==> src/rtl/memory_arbiter.sv <==
// memory_arbiter
//
// Shares one single-ported memory between CHANNELS requesting masters. One
// access is issued per cycle. Grant is combinational from the request vector
// and a registered round-robin pointer, or uses fixed priority where the
// lowest channel index wins. Read grants are tracked through a tag pipeline
// READ_LATENCY stages deep, so each returning word is steered back to the
// channel that issued it, in issue order.
//
// Ports
//   clock               system clock, all state updates on its rising edge
//   reset               synchronous active-high reset
//   request             [CHANNELS]      per-channel request, held until granted
//   write_enable        [CHANNELS]      per-channel access type, 1 = write
//   address             [CHANNELS*AW]   channel k at [k*AW +: AW]
//   write_data          [CHANNELS*DW]   channel k at [k*DW +: DW]
//   grant               [CHANNELS]      one-hot or zero, access issued this cycle
//   read_valid          [CHANNELS]      one-hot or zero, read_data belongs to bit k
//   read_data           [DW]            shared read result
//   memory_write_enable                 memory write strobe
//   memory_address      [AW]            memory address
//   memory_write_data   [DW]            memory write data
//   memory_read_data    [DW]            memory read data, READ_LATENCY cycles after issue

module memory_arbiter #(
  parameter int DATA_WIDTH     = 16,
  parameter int ADDRESS_WIDTH  = 16,
  parameter int CHANNELS       = 2,
  parameter int READ_LATENCY   = 1,
  parameter int FIXED_PRIORITY = 0
) (
  input  logic                              clock,
  input  logic                              reset,
  input  logic [CHANNELS-1:0]               request,
  input  logic [CHANNELS-1:0]               write_enable,
  input  logic [CHANNELS*ADDRESS_WIDTH-1:0] address,
  input  logic [CHANNELS*DATA_WIDTH-1:0]    write_data,
  output logic [CHANNELS-1:0]               grant,
  output logic [CHANNELS-1:0]               read_valid,
  output logic [DATA_WIDTH-1:0]             read_data,
  output logic                              memory_write_enable,
  output logic [ADDRESS_WIDTH-1:0]          memory_address,
  output logic [DATA_WIDTH-1:0]             memory_write_data,
  input  logic [DATA_WIDTH-1:0]             memory_read_data
);

  localparam int INDEX_WIDTH = $clog2(CHANNELS);
  localparam logic [INDEX_WIDTH:0] CHANNEL_COUNT = (INDEX_WIDTH + 1)'(CHANNELS);
  localparam logic [INDEX_WIDTH-1:0] LAST_CHANNEL = INDEX_WIDTH'(CHANNELS - 1);
  localparam int LAST_STAGE = READ_LATENCY - 1;

  logic [INDEX_WIDTH-1:0]  rr_pointer;
  logic [INDEX_WIDTH-1:0]  scan_base;
  logic [2*CHANNELS-1:0]   request_twice;
  logic [CHANNELS-1:0]     rotated_request;
  logic [INDEX_WIDTH-1:0]  winner_offset;
  logic [INDEX_WIDTH:0]    winner_sum;
  logic [INDEX_WIDTH-1:0]  winner_index;
  logic [INDEX_WIDTH-1:0]  next_pointer;
  logic                    grant_active;
  logic                    granted_read;

  logic [READ_LATENCY-1:0] tag_valid;
  logic [INDEX_WIDTH-1:0]  tag_channel [READ_LATENCY];

  // Fixed priority is a round-robin scan that always starts at channel 0.
  assign scan_base       = (FIXED_PRIORITY != 0) ? '0 : rr_pointer;
  assign request_twice   = {request, request};
  assign rotated_request = request_twice[scan_base +: CHANNELS];

  // Downward scan so the lowest set bit of the rotated vector wins.
  always_comb begin
    winner_offset = '0;
    for (int j = CHANNELS - 1; j >= 0; j--) begin
      if (rotated_request[j]) winner_offset = INDEX_WIDTH'(j);
    end
  end

  // Undo the rotation: winner = (base + offset) mod CHANNELS.
  always_comb begin
    winner_sum = {1'b0, scan_base} + {1'b0, winner_offset};
    if (winner_sum >= CHANNEL_COUNT) winner_sum = winner_sum - CHANNEL_COUNT;
  end

  assign winner_index = winner_sum[INDEX_WIDTH-1:0];
  assign grant_active = (|request) && !reset;
  assign granted_read = grant_active && !write_enable[winner_index];
  assign next_pointer = (winner_index == LAST_CHANNEL) ? '0 : winner_index + 1'b1;
  assign grant        = grant_active ? (CHANNELS'(1) << winner_index) : '0;

  // The granted channel drives the memory port; an idle port is all zero.
  always_comb begin
    memory_write_enable = 1'b0;
    memory_address      = '0;
    memory_write_data   = '0;
    for (int k = 0; k < CHANNELS; k++) begin
      if (grant[k]) begin
        memory_write_enable = write_enable[k];
        memory_address      = address[k*ADDRESS_WIDTH +: ADDRESS_WIDTH];
        memory_write_data   = write_data[k*DATA_WIDTH +: DATA_WIDTH];
      end
    end
  end

  // The pointer only moves on a grant and never moves in fixed-priority mode.
  always_ff @(posedge clock) begin
    if (reset) begin
      rr_pointer <= '0;
    end else if ((FIXED_PRIORITY == 0) && grant_active) begin
      rr_pointer <= next_pointer;
    end
  end

  // Valid bits are reset so reads in flight at reset are dropped.
  always_ff @(posedge clock) begin
    if (reset) begin
      tag_valid <= '0;
    end else begin
      tag_valid[0] <= granted_read;
      for (int s = 1; s < READ_LATENCY; s++) begin
        tag_valid[s] <= tag_valid[s-1];
      end
    end
  end

  // Channel indices are only meaningful alongside a valid bit, so no reset.
  always_ff @(posedge clock) begin
    tag_channel[0] <= winner_index;
    for (int s = 1; s < READ_LATENCY; s++) begin
      tag_channel[s] <= tag_channel[s-1];
    end
  end

  always_comb begin
    read_valid = '0;
    read_data  = '0;
    if (!reset && tag_valid[LAST_STAGE]) begin
      read_valid[tag_channel[LAST_STAGE]] = 1'b1;
      read_data = memory_read_data;
    end
  end

endmodule

==> config.mk <==
export PLATFORM = asap7
export DESIGN_NAME = memory_arbiter
export DESIGN_NICKNAME = d
export VERILOG_FILES = /design/src/rtl/memory_arbiter.sv
export SDC_FILE = /design/constraint.sdc
export NUM_CORES = 1
export LEC_CHECK = 0
export BUFFER_PORTS_ARGS = -buffer_cell BUFx2_ASAP7_75t_R
export CORE_ASPECT_RATIO = 0.75
export CORE_MARGIN = 1.5
export CORE_UTILIZATION = 35
export CORNER = TC
export DETAILED_ROUTE_END_ITERATION = 6
export PLACE_DENSITY = 0.95
export SLEW_MARGIN = 20
export SYNTH_ARGS = -nofsm -noshare
export SYNTH_HDL_FRONTEND = slang
export SYNTH_SLANG_ARGS = --single-unit
==> constraint.sdc <==
# times in ps, capacitances in fF
create_clock -name clock -period 370 [get_ports clock]
set_clock_uncertainty 15 [all_clocks]
set_input_delay 18.5 -clock clock [delete_from_list [all_inputs] [get_ports clock]]
set_output_delay 18.5 -clock clock [all_outputs]
set_load 1 [all_outputs]
Word level (Yosys, flattened, before mapping)
Memories as Yosys holds them, arrays and structs flattened.
Cells that the tools add are included.
{"block": "classes", "n_addsub": 3, "magnitude_cmp": 4, "shift": 2, "muxes": 17, "n_reduce_logical": 7}
{"operator": "two-way mux 16 bit", "count": 5}
{"operator": "two-way mux 1 bit", "count": 9}
{"operator": "logical AND 1 bit", "count": 4}
{"operator": "less-than comparator 1 x 2 -> 1 bit (second input constant)", "count": 2}
{"operator": "two-way mux 2 bit", "count": 2}
{"operator": "variable part select 4 x 2 -> 2 bit", "count": 1}
{"operator": "adder 1 x 1 -> 2 bit", "count": 1}
{"operator": "greater-or-equal comparator 2 bit (second input constant)", "count": 1}
{"operator": "zero test 1 bit", "count": 2}
{"operator": "OR reduction 2 bit", "count": 1}
{"operator": "<< shifter 1 x 1 -> 2 bit (first input constant)", "count": 1}
{"operator": "adder 1 bit (second input constant)", "count": 1}
{"operator": "demux 1 bit (select 1 bit)", "count": 1}
{"operator": "greater-or-equal comparator 1 bit (second input constant)", "count": 1}
{"operator": "subtractor 1 bit (second input constant)", "count": 1}
{"block": "word_totals", "ff_bits": 2, "ram_bits": 1, "input_bits": 86, "out_inout_bits": 53, "mem_count": 1}
{"name": "tag_channel", "words": 1, "width": 1, "rd": 1, "rd_ports_with_merged_regs": 0, "write_ports": 1, "line": "64", "rtl": "logic [INDEX_WIDTH-1:0] tag_channel [READ_LATENCY];"}

Longest topological paths before layout
Gate-level depths: netlist of run 1.
{"block": "depth", "depth_word": 10, "mapped_depth": 4}

Worst setup path after synthesis of run 1
OpenSTA, ideal clock, no wires.
{"block": "synth_timing", "path_kind": "register to output", "from": "register rr_pointer", "to": "output memory_write_data[12]", "arrival_time_ps": 163.5, "setup_slack_ps": 173.0, "stages_incl_launch_ff": 5, "n_path_buf": 1, "path_cell_list": "DFFHQNx1 -> NAND2x1 -> AND2x4 -> BUFx4f -> AO32x2"}
{"block": "synth_between", "elab_chain_len": 10}
{"element": "start: declaration", "line": "52", "rtl": "logic [INDEX_WIDTH-1:0] rr_pointer;"}
{"element": "start signal: assignment", "line": "110", "rtl": "rr_pointer <= next_pointer;"}
{"element": "variable part select 4 x 2 -> 2 bit", "line": "69", "rtl": "assign rotated_request = request_twice[scan_base +: CHANNELS];"}
{"element": "two-way mux 1 bit (2 in series)", "line": "75", "rtl": "if (rotated_request[j]) winner_offset = INDEX_WIDTH'(j);"}
{"element": "adder 1 x 1 -> 2 bit *", "line": "81", "rtl": "winner_sum = {1'b0, scan_base} + {1'b0, winner_offset};"}
{"element": "greater-or-equal comparator 2 bit / subtractor 1 bit (equally long branches)", "line": "82", "rtl": "if (winner_sum >= CHANNEL_COUNT) winner_sum = winner_sum - CHANNEL_COUNT;"}
{"element": "two-way mux 1 bit *", "line": "82"}
{"element": "<< shifter 1 x 1 -> 2 bit *", "line": "89", "rtl": "assign grant = grant_active ? (CHANNELS'(1) << winner_index) : '0;"}
{"element": "two-way mux 2 bit *", "line": "89"}
{"element": "two-way mux 16 bit", "line": "97", "rtl": "if (grant[k]) begin"}
{"element": "two-way mux 16 bit *", "line": "97"}
{"element": "end: declaration", "line": "43", "rtl": "output logic [DATA_WIDTH-1:0] memory_write_data,"}
Every way passes the cells marked *; elsewhere a longest branch is shown, timed or not.

Final worst setup path of run 1
{"block": "layout_timing", "from": "register rr_pointer", "to": "output memory_write_data[3]"}
The elaborated chain is that of the path after synthesis.

==> flow_metrics.env, run 1 <==
export IMPL_final_antenna_net_count=0
export IMPL_tritoncts="built"
export IMPL_clock_latency_ps=35
export IMPL_cp_slowest_stage_delay_ps=84
export IMPL_report_final_slew_viol_count=0
export IMPL_crit_family="compound AO/OA/AOI/OAI gates"
export IMPL_die_w_um=9.744
export IMPL_chipHeight_um=8.058
export IMPL_crit_path_cell_trace="INVx2, AOI21x1, AO32x2, BUFx2"
export IMPL_yosysSeqAreaShare_pct=7.326
export IMPL_post_synth_top_area_fraction_pct=37.36
export IMPL_netlist_instances=117
export IMPL_detail_route_wl_per_cell_um=1.937
export IMPL_yosys_register_bits=3
export IMPL_min_delay_path_class="primary input to flop"
export IMPL_finalNetCount=335
export IMPL_syn_cell_area_um2=11.94
export IMPL_ys_warn_count=1
export IMPL_overflow=0
export IMPL_start_util_pct=36.69
export IMPL_crit_type="flop to output port"
export IMPL_dr_vias_cell=6.285
export IMPL_post_synth_top_area_cell="AND2x2"
export IMPL_period_share_pct=85.98
export IMPL_die_area_um2=78.52
export IMPL_timing_max_slew_rel_slack_pct=40.28
export IMPL_totalPowerFinal_mw=0.07859
export IMPL_largest_buffer_count_on_any_clock_path=2
export IMPL_routedLengthm2_um=165
export IMPL_grt_use_total_pct=8.056
export IMPL_worstPathBufferInverterCount=2
export IMPL_gp_congestion=0.5439
export IMPL_dp_hpwl_um=461.3
export IMPL_outcome="finished clean"
export IMPL_m3RoutedLength_um=203
export IMPL_synth_lib_cells_used_distinct=19
export IMPL_synth_fp_nets=203
export IMPL_wire_length_of_the_first_global_routing_pass_um=828
export IMPL_grt_pass1_vias=1675
export IMPL_drt_initial_drc_count=74
export IMPL_max_capacitance_violation_count=0
export IMPL_fin_tns_setup_ps=0
export IMPL_arrival_time_of_data_at_the_critical_path_endpoint_ps=285
export IMPL_final_critical_path_time_including_i_o_delays_and_setup_ps=318.1
export IMPL_rsz0062_at_grt="no"
export IMPL_boundaryPins=139
export IMPL_postSynthAreaPerCell_um2=0.1021
export IMPL_grt_start_max_net_pins=70
export IMPL_synthTopCellsByArea="AND2x2 (37%), AO32x1 (30%), DFFHQNx1 (7.3%), BUFx3 (5.1%), AO32x2 (3.3%)"
export IMPL_finalHoldViolations=0
export IMPL_pre_antenna_drt_iters=4
export IMPL_max_freq_ghz=3.143
export IMPL_m4_length_um=113
export IMPL_number_of_endpoints_failing_setup_at_the_final_stage=0
export IMPL_remaining_drc_errors=0
export IMPL_slowest_stage="AOI21x1"
export IMPL_worstSetupStartpointType="flop"
export IMPL_numCtsBuffers=3
export IMPL_cts_resized=0
export IMPL_leakage_power_figure_nw=21.52
export IMPL_buffer_ports_inserted=138
export IMPL_core_rowCount=18
export IMPL_p_per_cell_area_nw_per_um2=3534
export IMPL_worstPathRequired_ps=337
export IMPL_path_clk_slew_ps=10
export IMPL_worst_setup_path_end_kind="output port"
export IMPL_wl_um=550
export IMPL_area_growth_synth_to_final_pct=86.20
export IMPL_post_route_cells_drive_above_1_share_pct=82.26
export IMPL_crit_fanout=35
export IMPL_h_tree_level_count=1
export IMPL_tightestPinTransition_ps=191.1
export IMPL_total_number_of_vias=1785
export IMPL_clock_sinks=3
export IMPL_core_area_um2=32.54
export IMPL_antenna_cells=0
export IMPL_clk_root_buffer_cell="BUFx2"
export IMPL_peakVddDrop_v=0.001035
layer usage:
layer | up-vias | share of wire [%] | global-route usage, %
M1 | 700 | - | -
M2 | 802 | 30 | 14.55
M3 | 208 | 37 | 12.75
M4 | 75 | 21 | 7.186
M5 | 0 | 12 | 6.067
M6 | 0 | 0 | 0
M7 | - | 0 | 0
power by group:
part,internal (mW),switching (mW)
registers,0.0105,0.000553
logic,0.0315,0.0199
clock network,0.0108,0.00529
registers in the layout, indices dropped and copies added, names as in the netlist:
name and cells:
rr_pointer 1, tag_channel 1, tag_valid 1
path summary, 6_finish.rpt:
kind                                  from                   end  slack, ps  cells past startpoint
worst max-delay path            rr_pointer  memory_write_data[3]         52                      4
worst min-delay path            request[0]        tag_channel[0]        0.6                      3
worst max register to register  rr_pointer             tag_valid        122                      3
worst min register to register  rr_pointer        tag_channel[0]         60                      2
per-stage QoR:
stage | instance area (um2) | std cells | util (%) | hold WS [ps] | setup WS [ps]
floorplan | 11.94 | 117 | - | 0.6692 | 173.0
global placement | 21.72 | 277 | 66.76 | 31.65 | 94.32
detailed placement | 21.72 | 277 | 66.76 | 31.28 | 92.96
CTS | 22.16 | 283 | 68.10 | 0.2005 | 55.10
global route | 22.23 | 284 | 68.32 | 0.1893 | 40.44
finish | 22.23 | 284 | 68.32 | 0.5912 | 51.88
synthesized netlist by cell type:
cell      number
AND2x2        51
AO32x1        31
BUFx3          7
AO32x2         3
BUFx2          3
BUFx4f         3
DFFHQNx1       3
NOR2x1         3
INVx1          2
INVx2          2
AND2x4         1
AND3x1         1
AO21x1         1
AOI21x1        1
BUFx6f         1
INVx4          1
NAND2x1        1
OA21x2         1
OR3x1          1
timing repair:
item	4_1_cts	5_1_grt
endpoints found under the hold margin	2	1
hold buffers	2	1
endpoints found under the setup margin	0	0
setup buffers	0	0
cell families (layout without fill, tap and decap cells):
family          after synthesis  in the layout  synth area share [%]
buf+inv                      19            150                 13.55
flops                         3              3                 7.326
compound gates               37             37                 36.14
simple gates                 58             58                 42.98
cell type report:
cell class / instances / area (um2)
Multi-Input combinational cell: 95 / 9.448
Timing Repair Buffer: 141 / 10.28
Tap cell: 36 / 1.050
Inverter: 5 / 0.2916
Clock buffer: 4 / 0.2916
Sequential cell: 3 / 0.8748
Fill cell: 206 / 10.31
layout by cell type, fill, tap and decap left out, types with 2 or more instances in the layout:
| cell type | n |
|---|---|
| NOR2x1 | 3 |
| AO32x2 | 3 |
| AND2x2 | 51 |
| INVx1 | 2 |
| AO32x1 | 31 |
| INVx2 | 2 |
| DFFHQNx1 | 3 |
| BUFx2 | 145 |
worst min-delay path, stage by stage:
cell and delay (ps):
BUFx2 16, INVx2 7, AO21x1 20
Note: power is estimated with default switching activity, not from simulation.
==> inputs of run 2 (changes only) <==
--- a/config.mk
+++ b/config.mk
@@ -8,10 +8,11 @@
 export BUFFER_PORTS_ARGS = -buffer_cell BUFx2_ASAP7_75t_R
 export CORE_ASPECT_RATIO = 0.75
 export CORE_MARGIN = 1.5
-export CORE_UTILIZATION = 35
+export CORE_UTILIZATION = 32
 export CORNER = TC
+export CTS_CLUSTER_SIZE = 30
 export DETAILED_ROUTE_END_ITERATION = 6
-export PLACE_DENSITY = 0.95
+export PLACE_DENSITY = 0.91
 export SLEW_MARGIN = 20
 export SYNTH_ARGS = -nofsm -noshare
 export SYNTH_HDL_FRONTEND = slang
==> constraint.sdc (replaced) <==
# times in ps, capacitances in fF
create_clock -name clock -period 330 [get_ports clock]
set_clock_uncertainty 15 [all_clocks]
set_input_delay 16.5 -clock clock [delete_from_list [all_inputs] [get_ports clock]]
set_output_delay 16.5 -clock clock [all_outputs]
set_load 1 [all_outputs]
==> flow_metrics.env, run 2 (synthesized netlist as in run 1, its figures left out) <==
export IMPL_numCtsBuffers=3
export IMPL_antenna_cells=0
export IMPL_finalHoldViolations=0
export IMPL_leakage_power_figure_nw=21.65
export IMPL_final_core_utilization_pct=62.15
export IMPL_die_w_um=10.05
export IMPL_worstSetupStartpointType="flop"
export IMPL_fin_ws_ps=40.79
export IMPL_p_per_cell_area_nw_per_um2=3960
export IMPL_area_growth_synth_to_final_pct=87.42
export IMPL_crit_fanout=24
export IMPL_wire_length_of_the_first_global_routing_pass_um=851
export IMPL_clock_sinks=3
export IMPL_design_area_um2=22.38
export IMPL_detailed_place_area_um2=21.87
export IMPL_grt_pass1_vias=1750
export IMPL_wl_um=575
export IMPL_final_antenna_net_count=0
export IMPL_overflow=0
export IMPL_remaining_drc_errors=0
export IMPL_die_area_um2=83.34
export IMPL_gp_congestion=0.5286
export IMPL_cell_count_post_placement=280
export IMPL_crit_type="flop to output port"
export IMPL_crit_family="buffers and inverters"
export IMPL_period_share_pct=87.64
export IMPL_tightestPinTransition_ps=125.4
export IMPL_tritoncts="built"
export IMPL_max_capacitance_violation_count=0
export IMPL_dp_hpwl_um=488.9
export IMPL_dp_worst_setup_slack_ps=82.34
export IMPL_boundaryPins=139
export IMPL_clock_latency_ps=34
export IMPL_cp_slowest_stage_delay_ps=61
export IMPL_start_util_pct=33.16
export IMPL_top_regs="rr_pointer: 1 flops, tag_channel: 1 flops, tag_valid: 1 flops"
export IMPL_total_number_of_vias=1783
export IMPL_clk_root_buffer_cell="BUFx2"
export IMPL_post_route_cells_drive_above_1_share_pct=82.33
export IMPL_number_of_setup_buffers_added_after_cts=0
export IMPL_worstPathBufferInverterCount=3
export IMPL_buffer_ports_inserted=138
export IMPL_arrival_time_of_data_at_the_critical_path_endpoint_ps=258
export IMPL_routedLengthm2_um=156
export IMPL_h_tree_level_count=1
export IMPL_max_freq_ghz=3.458
export IMPL_rsz0062_at_grt="no"
export IMPL_m3RoutedLength_um=219
export IMPL_grt_start_max_net_pins=70
export IMPL_fin_tns_setup_ps=0
export IMPL_number_of_endpoints_failing_setup_at_the_final_stage=0
export IMPL_chipHeight_um=8.290
export IMPL_final_common_cell="BUFx2"
export IMPL_slowest_stage="DFFHQNx1"
export IMPL_largest_buffer_count_on_any_clock_path=2
export IMPL_cts_resized=0
export IMPL_min_delay_path_class="primary input to flop"
export IMPL_finalNetCount=336
export IMPL_final_critical_path_time_including_i_o_delays_and_setup_ps=289.2
export IMPL_pre_antenna_drt_iters=3
export IMPL_m4_length_um=112
export IMPL_outcome="finished clean"
export IMPL_detail_route_wl_per_cell_um=2.003
export IMPL_grt_use_total_pct=8.032
export IMPL_stdcell_count=287
export IMPL_worst_setup_path_end_kind="output port"
export IMPL_final_cell_mix="BUFx2 (145), AND2x2 (51), AO32x1 (31)"
export IMPL_core_rowCount=19
export IMPL_dr_vias_cell=6.213
export IMPL_peakVddDrop_v=0.0008343
export IMPL_worstPathRequired_ps=299
export IMPL_timing_max_slew_rel_slack_pct=60.81
export IMPL_hold_ws_ps=1.805
export IMPL_report_final_slew_viol_count=0
export IMPL_path_clk_slew_ps=10
export IMPL_core_area_um2=36.01
export IMPL_totalPowerFinal_mw=0.08862
export IMPL_crit_path_cell_trace="INVx2, AOI21x1, BUFx3, AO32x2, BUFx2"
export IMPL_drt_initial_drc_count=63
[run 2: final timing paths]
| kind | start | endpoint | slack, ps | depth (start not counted) |
|---|---|---|---|---|
| setup reg to reg | rr_pointer | tag_valid | 85 | 5 |
| setup / recovery | rr_pointer | memory_write_data[12] | 41 | 5 |
| hold reg to reg | rr_pointer | tag_channel[0] | 61 | 2 |
| hold / removal | request[0] | tag_channel[0] | 2 | 3 |
[run 2: per-layer routing]
layer,track usage (%),share of wire [%],vias to the layer above
M1,-,-,702
M2,12.97,27,804
M3,13.76,38,193
M4,6.618,19,84
M5,7.110,15,0
M6,0,0,0
M7,0,0,-
[run 2: tightest hold or removal path, cell delays in order]
cell    delay [ps]
BUFx2           16
INVx2            7
AO21x1          22
[run 2: timing repair]
action	in CTS	in global routing
hold endpoints to repair	2	0
setup endpoints to repair	0	0
hold buffers	3	0
[run 2: power breakdown]
group	switching, mW	internal, mW	total, mW	leakage (nW)
Clock	0.00579	0.0121	0.0179	0.273
Combinational	0.0227	0.0356	0.0583	20.7
Sequential	0.000624	0.0118	0.0124	0.683
[run 2: cell type report]
class	count	area, um2
Fill cell	222	13.63
Timing Repair Buffer	142	10.37
Multi-Input combinational cell	95	9.448
Tap cell	38	1.108
Sequential cell	3	0.8748
Clock buffer	4	0.2916
Inverter	5	0.2916
==> inputs of run 3 (changes only) <==
--- a/config.mk
+++ b/config.mk
@@ -13,7 +13,9 @@
 export CTS_CLUSTER_SIZE = 30
 export DETAILED_ROUTE_END_ITERATION = 6
 export PLACE_DENSITY = 0.91
+export REMOVE_ABC_BUFFERS = 1
 export SLEW_MARGIN = 20
 export SYNTH_ARGS = -nofsm -noshare
 export SYNTH_HDL_FRONTEND = slang
 export SYNTH_SLANG_ARGS = --single-unit
+export TNS_END_PERCENT = 50
==> flow_metrics.env, run 3 (synthesized netlist as in run 1, its figures left out) <==
export IMPL_tightestPinTransition_ps=113.1
export IMPL_chipHeight_um=8.290
export IMPL_hold_start="request[1]"
export IMPL_leakage_power_figure_nw=21.72
export IMPL_period_share_pct=80.68
export IMPL_clock_latency_ps=35
export IMPL_finalNetCount=337
export IMPL_overflow=0
export IMPL_top_regs="rr_pointer: 1 flops, tag_channel: 1 flops, tag_valid: 1 flops"
export IMPL_worstPathRequired_ps=299
export IMPL_grt_use_total_pct=7.885
export IMPL_p_per_cell_area_nw_per_um2=3957
export IMPL_wire_length_of_the_first_global_routing_pass_um=856
export IMPL_die_w_um=10.05
export IMPL_power_frac_clock_pct=20.7
export IMPL_start_util_pct=33.16
export IMPL_peakVddDrop_v=0.0008576
export IMPL_grt_start_max_net_pins=70
export IMPL_clk_root_buffer_cell="BUFx2"
export IMPL_cts_resized=0
export IMPL_m3RoutedLength_um=213
export IMPL_report_final_slew_viol_count=0
export IMPL_min_path_cells=3
export IMPL_routedLengthm2_um=161
export IMPL_die_area_um2=83.34
export IMPL_final_common_cell="BUFx2"
export IMPL_crit_type="flop to output port"
export IMPL_worstSetupStartpointType="flop"
export IMPL_fin_tns_setup_ps=0
export IMPL_worst_setup_path_end_kind="output port"
export IMPL_launch_point_of_the_worst_reg_to_reg_path="rr_pointer"
export IMPL_power_sequential_fraction_pct=14.0
export IMPL_crit_reg2reg_capture="tag_valid"
export IMPL_number_of_setup_buffers_added_after_cts=0
export IMPL_r2r_cells=5
export IMPL_netSwitchingFraction_pct=32.89
export IMPL_core_area_um2=36.01
export IMPL_area_growth_synth_to_final_pct=88.03
export IMPL_numCtsBuffers=3
export IMPL_total_number_of_vias=1768
export IMPL_grt_pass1_vias=1791
export IMPL_crit_fanout=35
export IMPL_dr_vias_cell=6.139
export IMPL_max_capacitance_violation_count=0
export IMPL_clock_sinks=3
export IMPL_boundaryPins=139
export IMPL_outcome="finished clean"
export IMPL_timing_max_slew_rel_slack_pct=64.66
export IMPL_path_clk_slew_ps=11
export IMPL_final_critical_path_time_including_i_o_delays_and_setup_ps=266.2
export IMPL_buffer_ports_inserted=138
export IMPL_intPower_mw=0.05961
export IMPL_finalHoldViolations=0
export IMPL_m4_length_um=83
export IMPL_rsz0062_at_grt="no"
export IMPL_final_cell_mix="BUFx2 (146), AND2x2 (51), AO32x1 (31)"
export IMPL_share_comb_of_total_power_pct=65.4
export IMPL_netSwitchingPower_mw=0.02923
export IMPL_hold_ws_ps=3.493
export IMPL_max_freq_ghz=3.756
export IMPL_wl_um=550
export IMPL_core_rowCount=19
export IMPL_endpoint_of_the_worst_hold_path="rr_pointer"
export IMPL_min_delay_path_class="primary input to flop"
export IMPL_tritoncts="built"
export IMPL_totalPowerFinal_mw=0.08886
export IMPL_number_of_endpoints_failing_setup_at_the_final_stage=0
export IMPL_gp_congestion=0.5263
export IMPL_largest_buffer_count_on_any_clock_path=2
export IMPL_drt_initial_drc_count=48
export IMPL_regToRegSetupSlack_ps=117
export IMPL_cts_hold_buffers_added=4
export IMPL_arrival_time_of_data_at_the_critical_path_endpoint_ps=235
export IMPL_remaining_drc_errors=0
export IMPL_h_tree_level_count=1
export IMPL_pre_antenna_drt_iters=3
export IMPL_final_antenna_net_count=0
export IMPL_dp_hpwl_um=466.7
export IMPL_post_route_cells_drive_above_1_share_pct=82.40
export IMPL_detail_route_wl_per_cell_um=1.910
export IMPL_antenna_cells=0
## run 3: cell count changes in the layout (fill, tap and decap cells not counted), sizes merged
cell	change
BUF	+1
## run 3: layer usage
layer | track usage (%) | share of wire (%)
M2 | 14.72 | 29
M3 | 13.45 | 39
M4 | 5.098 | 15
M5 | 6.131 | 17
M6 | 0 | 0
M7 | 0 | 0
## run 3: how the worst max path moves through the flow
stage / slack (ps) / cells past startpoint / to / startpoint
2_1_floorplan: 102 / 3 / memory_write_data[12] / rr_pointer
5_1_grt: 55 / 5 / memory_write_data[4] / rr_pointer
3_3_place_gp: 107 / 5 / memory_write_data[3] / rr_pointer
4_1_cts: 66 / 5 / memory_write_data[12] / rr_pointer
6_report: 64 / 5 / memory_write_data[4] / rr_pointer
3_5_place_dp: 105 / 5 / memory_write_data[12] / rr_pointer
## run 3: metrics by stage
| stage | util [%] | instance area (um2) | setup WS, ps | instances |
|---|---|---|---|---|
| after CTS | 62.35 | 22.45 | 65.94 | 288 |
| after floorplan | - | 10.61 | 101.9 | 103 |
| after global placement | 60.73 | 21.87 | 106.7 | 280 |
| final | 62.35 | 22.45 | 63.76 | 288 |
| after global routing | 62.35 | 22.45 | 55.32 | 288 |
| after detailed placement | 60.73 | 21.87 | 104.9 | 280 |
## run 3: final cells by class
class,count,area [um2]
fill,210,13.56
timing repair buffer,143,10.44
multi-input combinational,95,9.448
tap,38,1.108
sequential,3,0.8748
clock buffer,4,0.2916
inverter,5,0.2916
## run 3: power by group through the flow
stage / Clock (mW) / Combinational (mW) / Sequential (mW)
finish: 0.0184 / 0.0581 / 0.0124
global route: 0.0190 / 0.0614 / 0.0124
CTS: 0.0183 / 0.0586 / 0.0124
detailed placement: 0 / 0.0576 / 0.0126
global placement: 0 / 0.0570 / 0.0126
floorplan: 0 / 0.0261 / 0.0126
## run 3: critical path, stage by stage (launching register included)
cell	delay, ps
DFFHQNx1	61
INVx2	15
AOI21x1	10
BUFx3	38
AO32x2	49
BUFx2	21
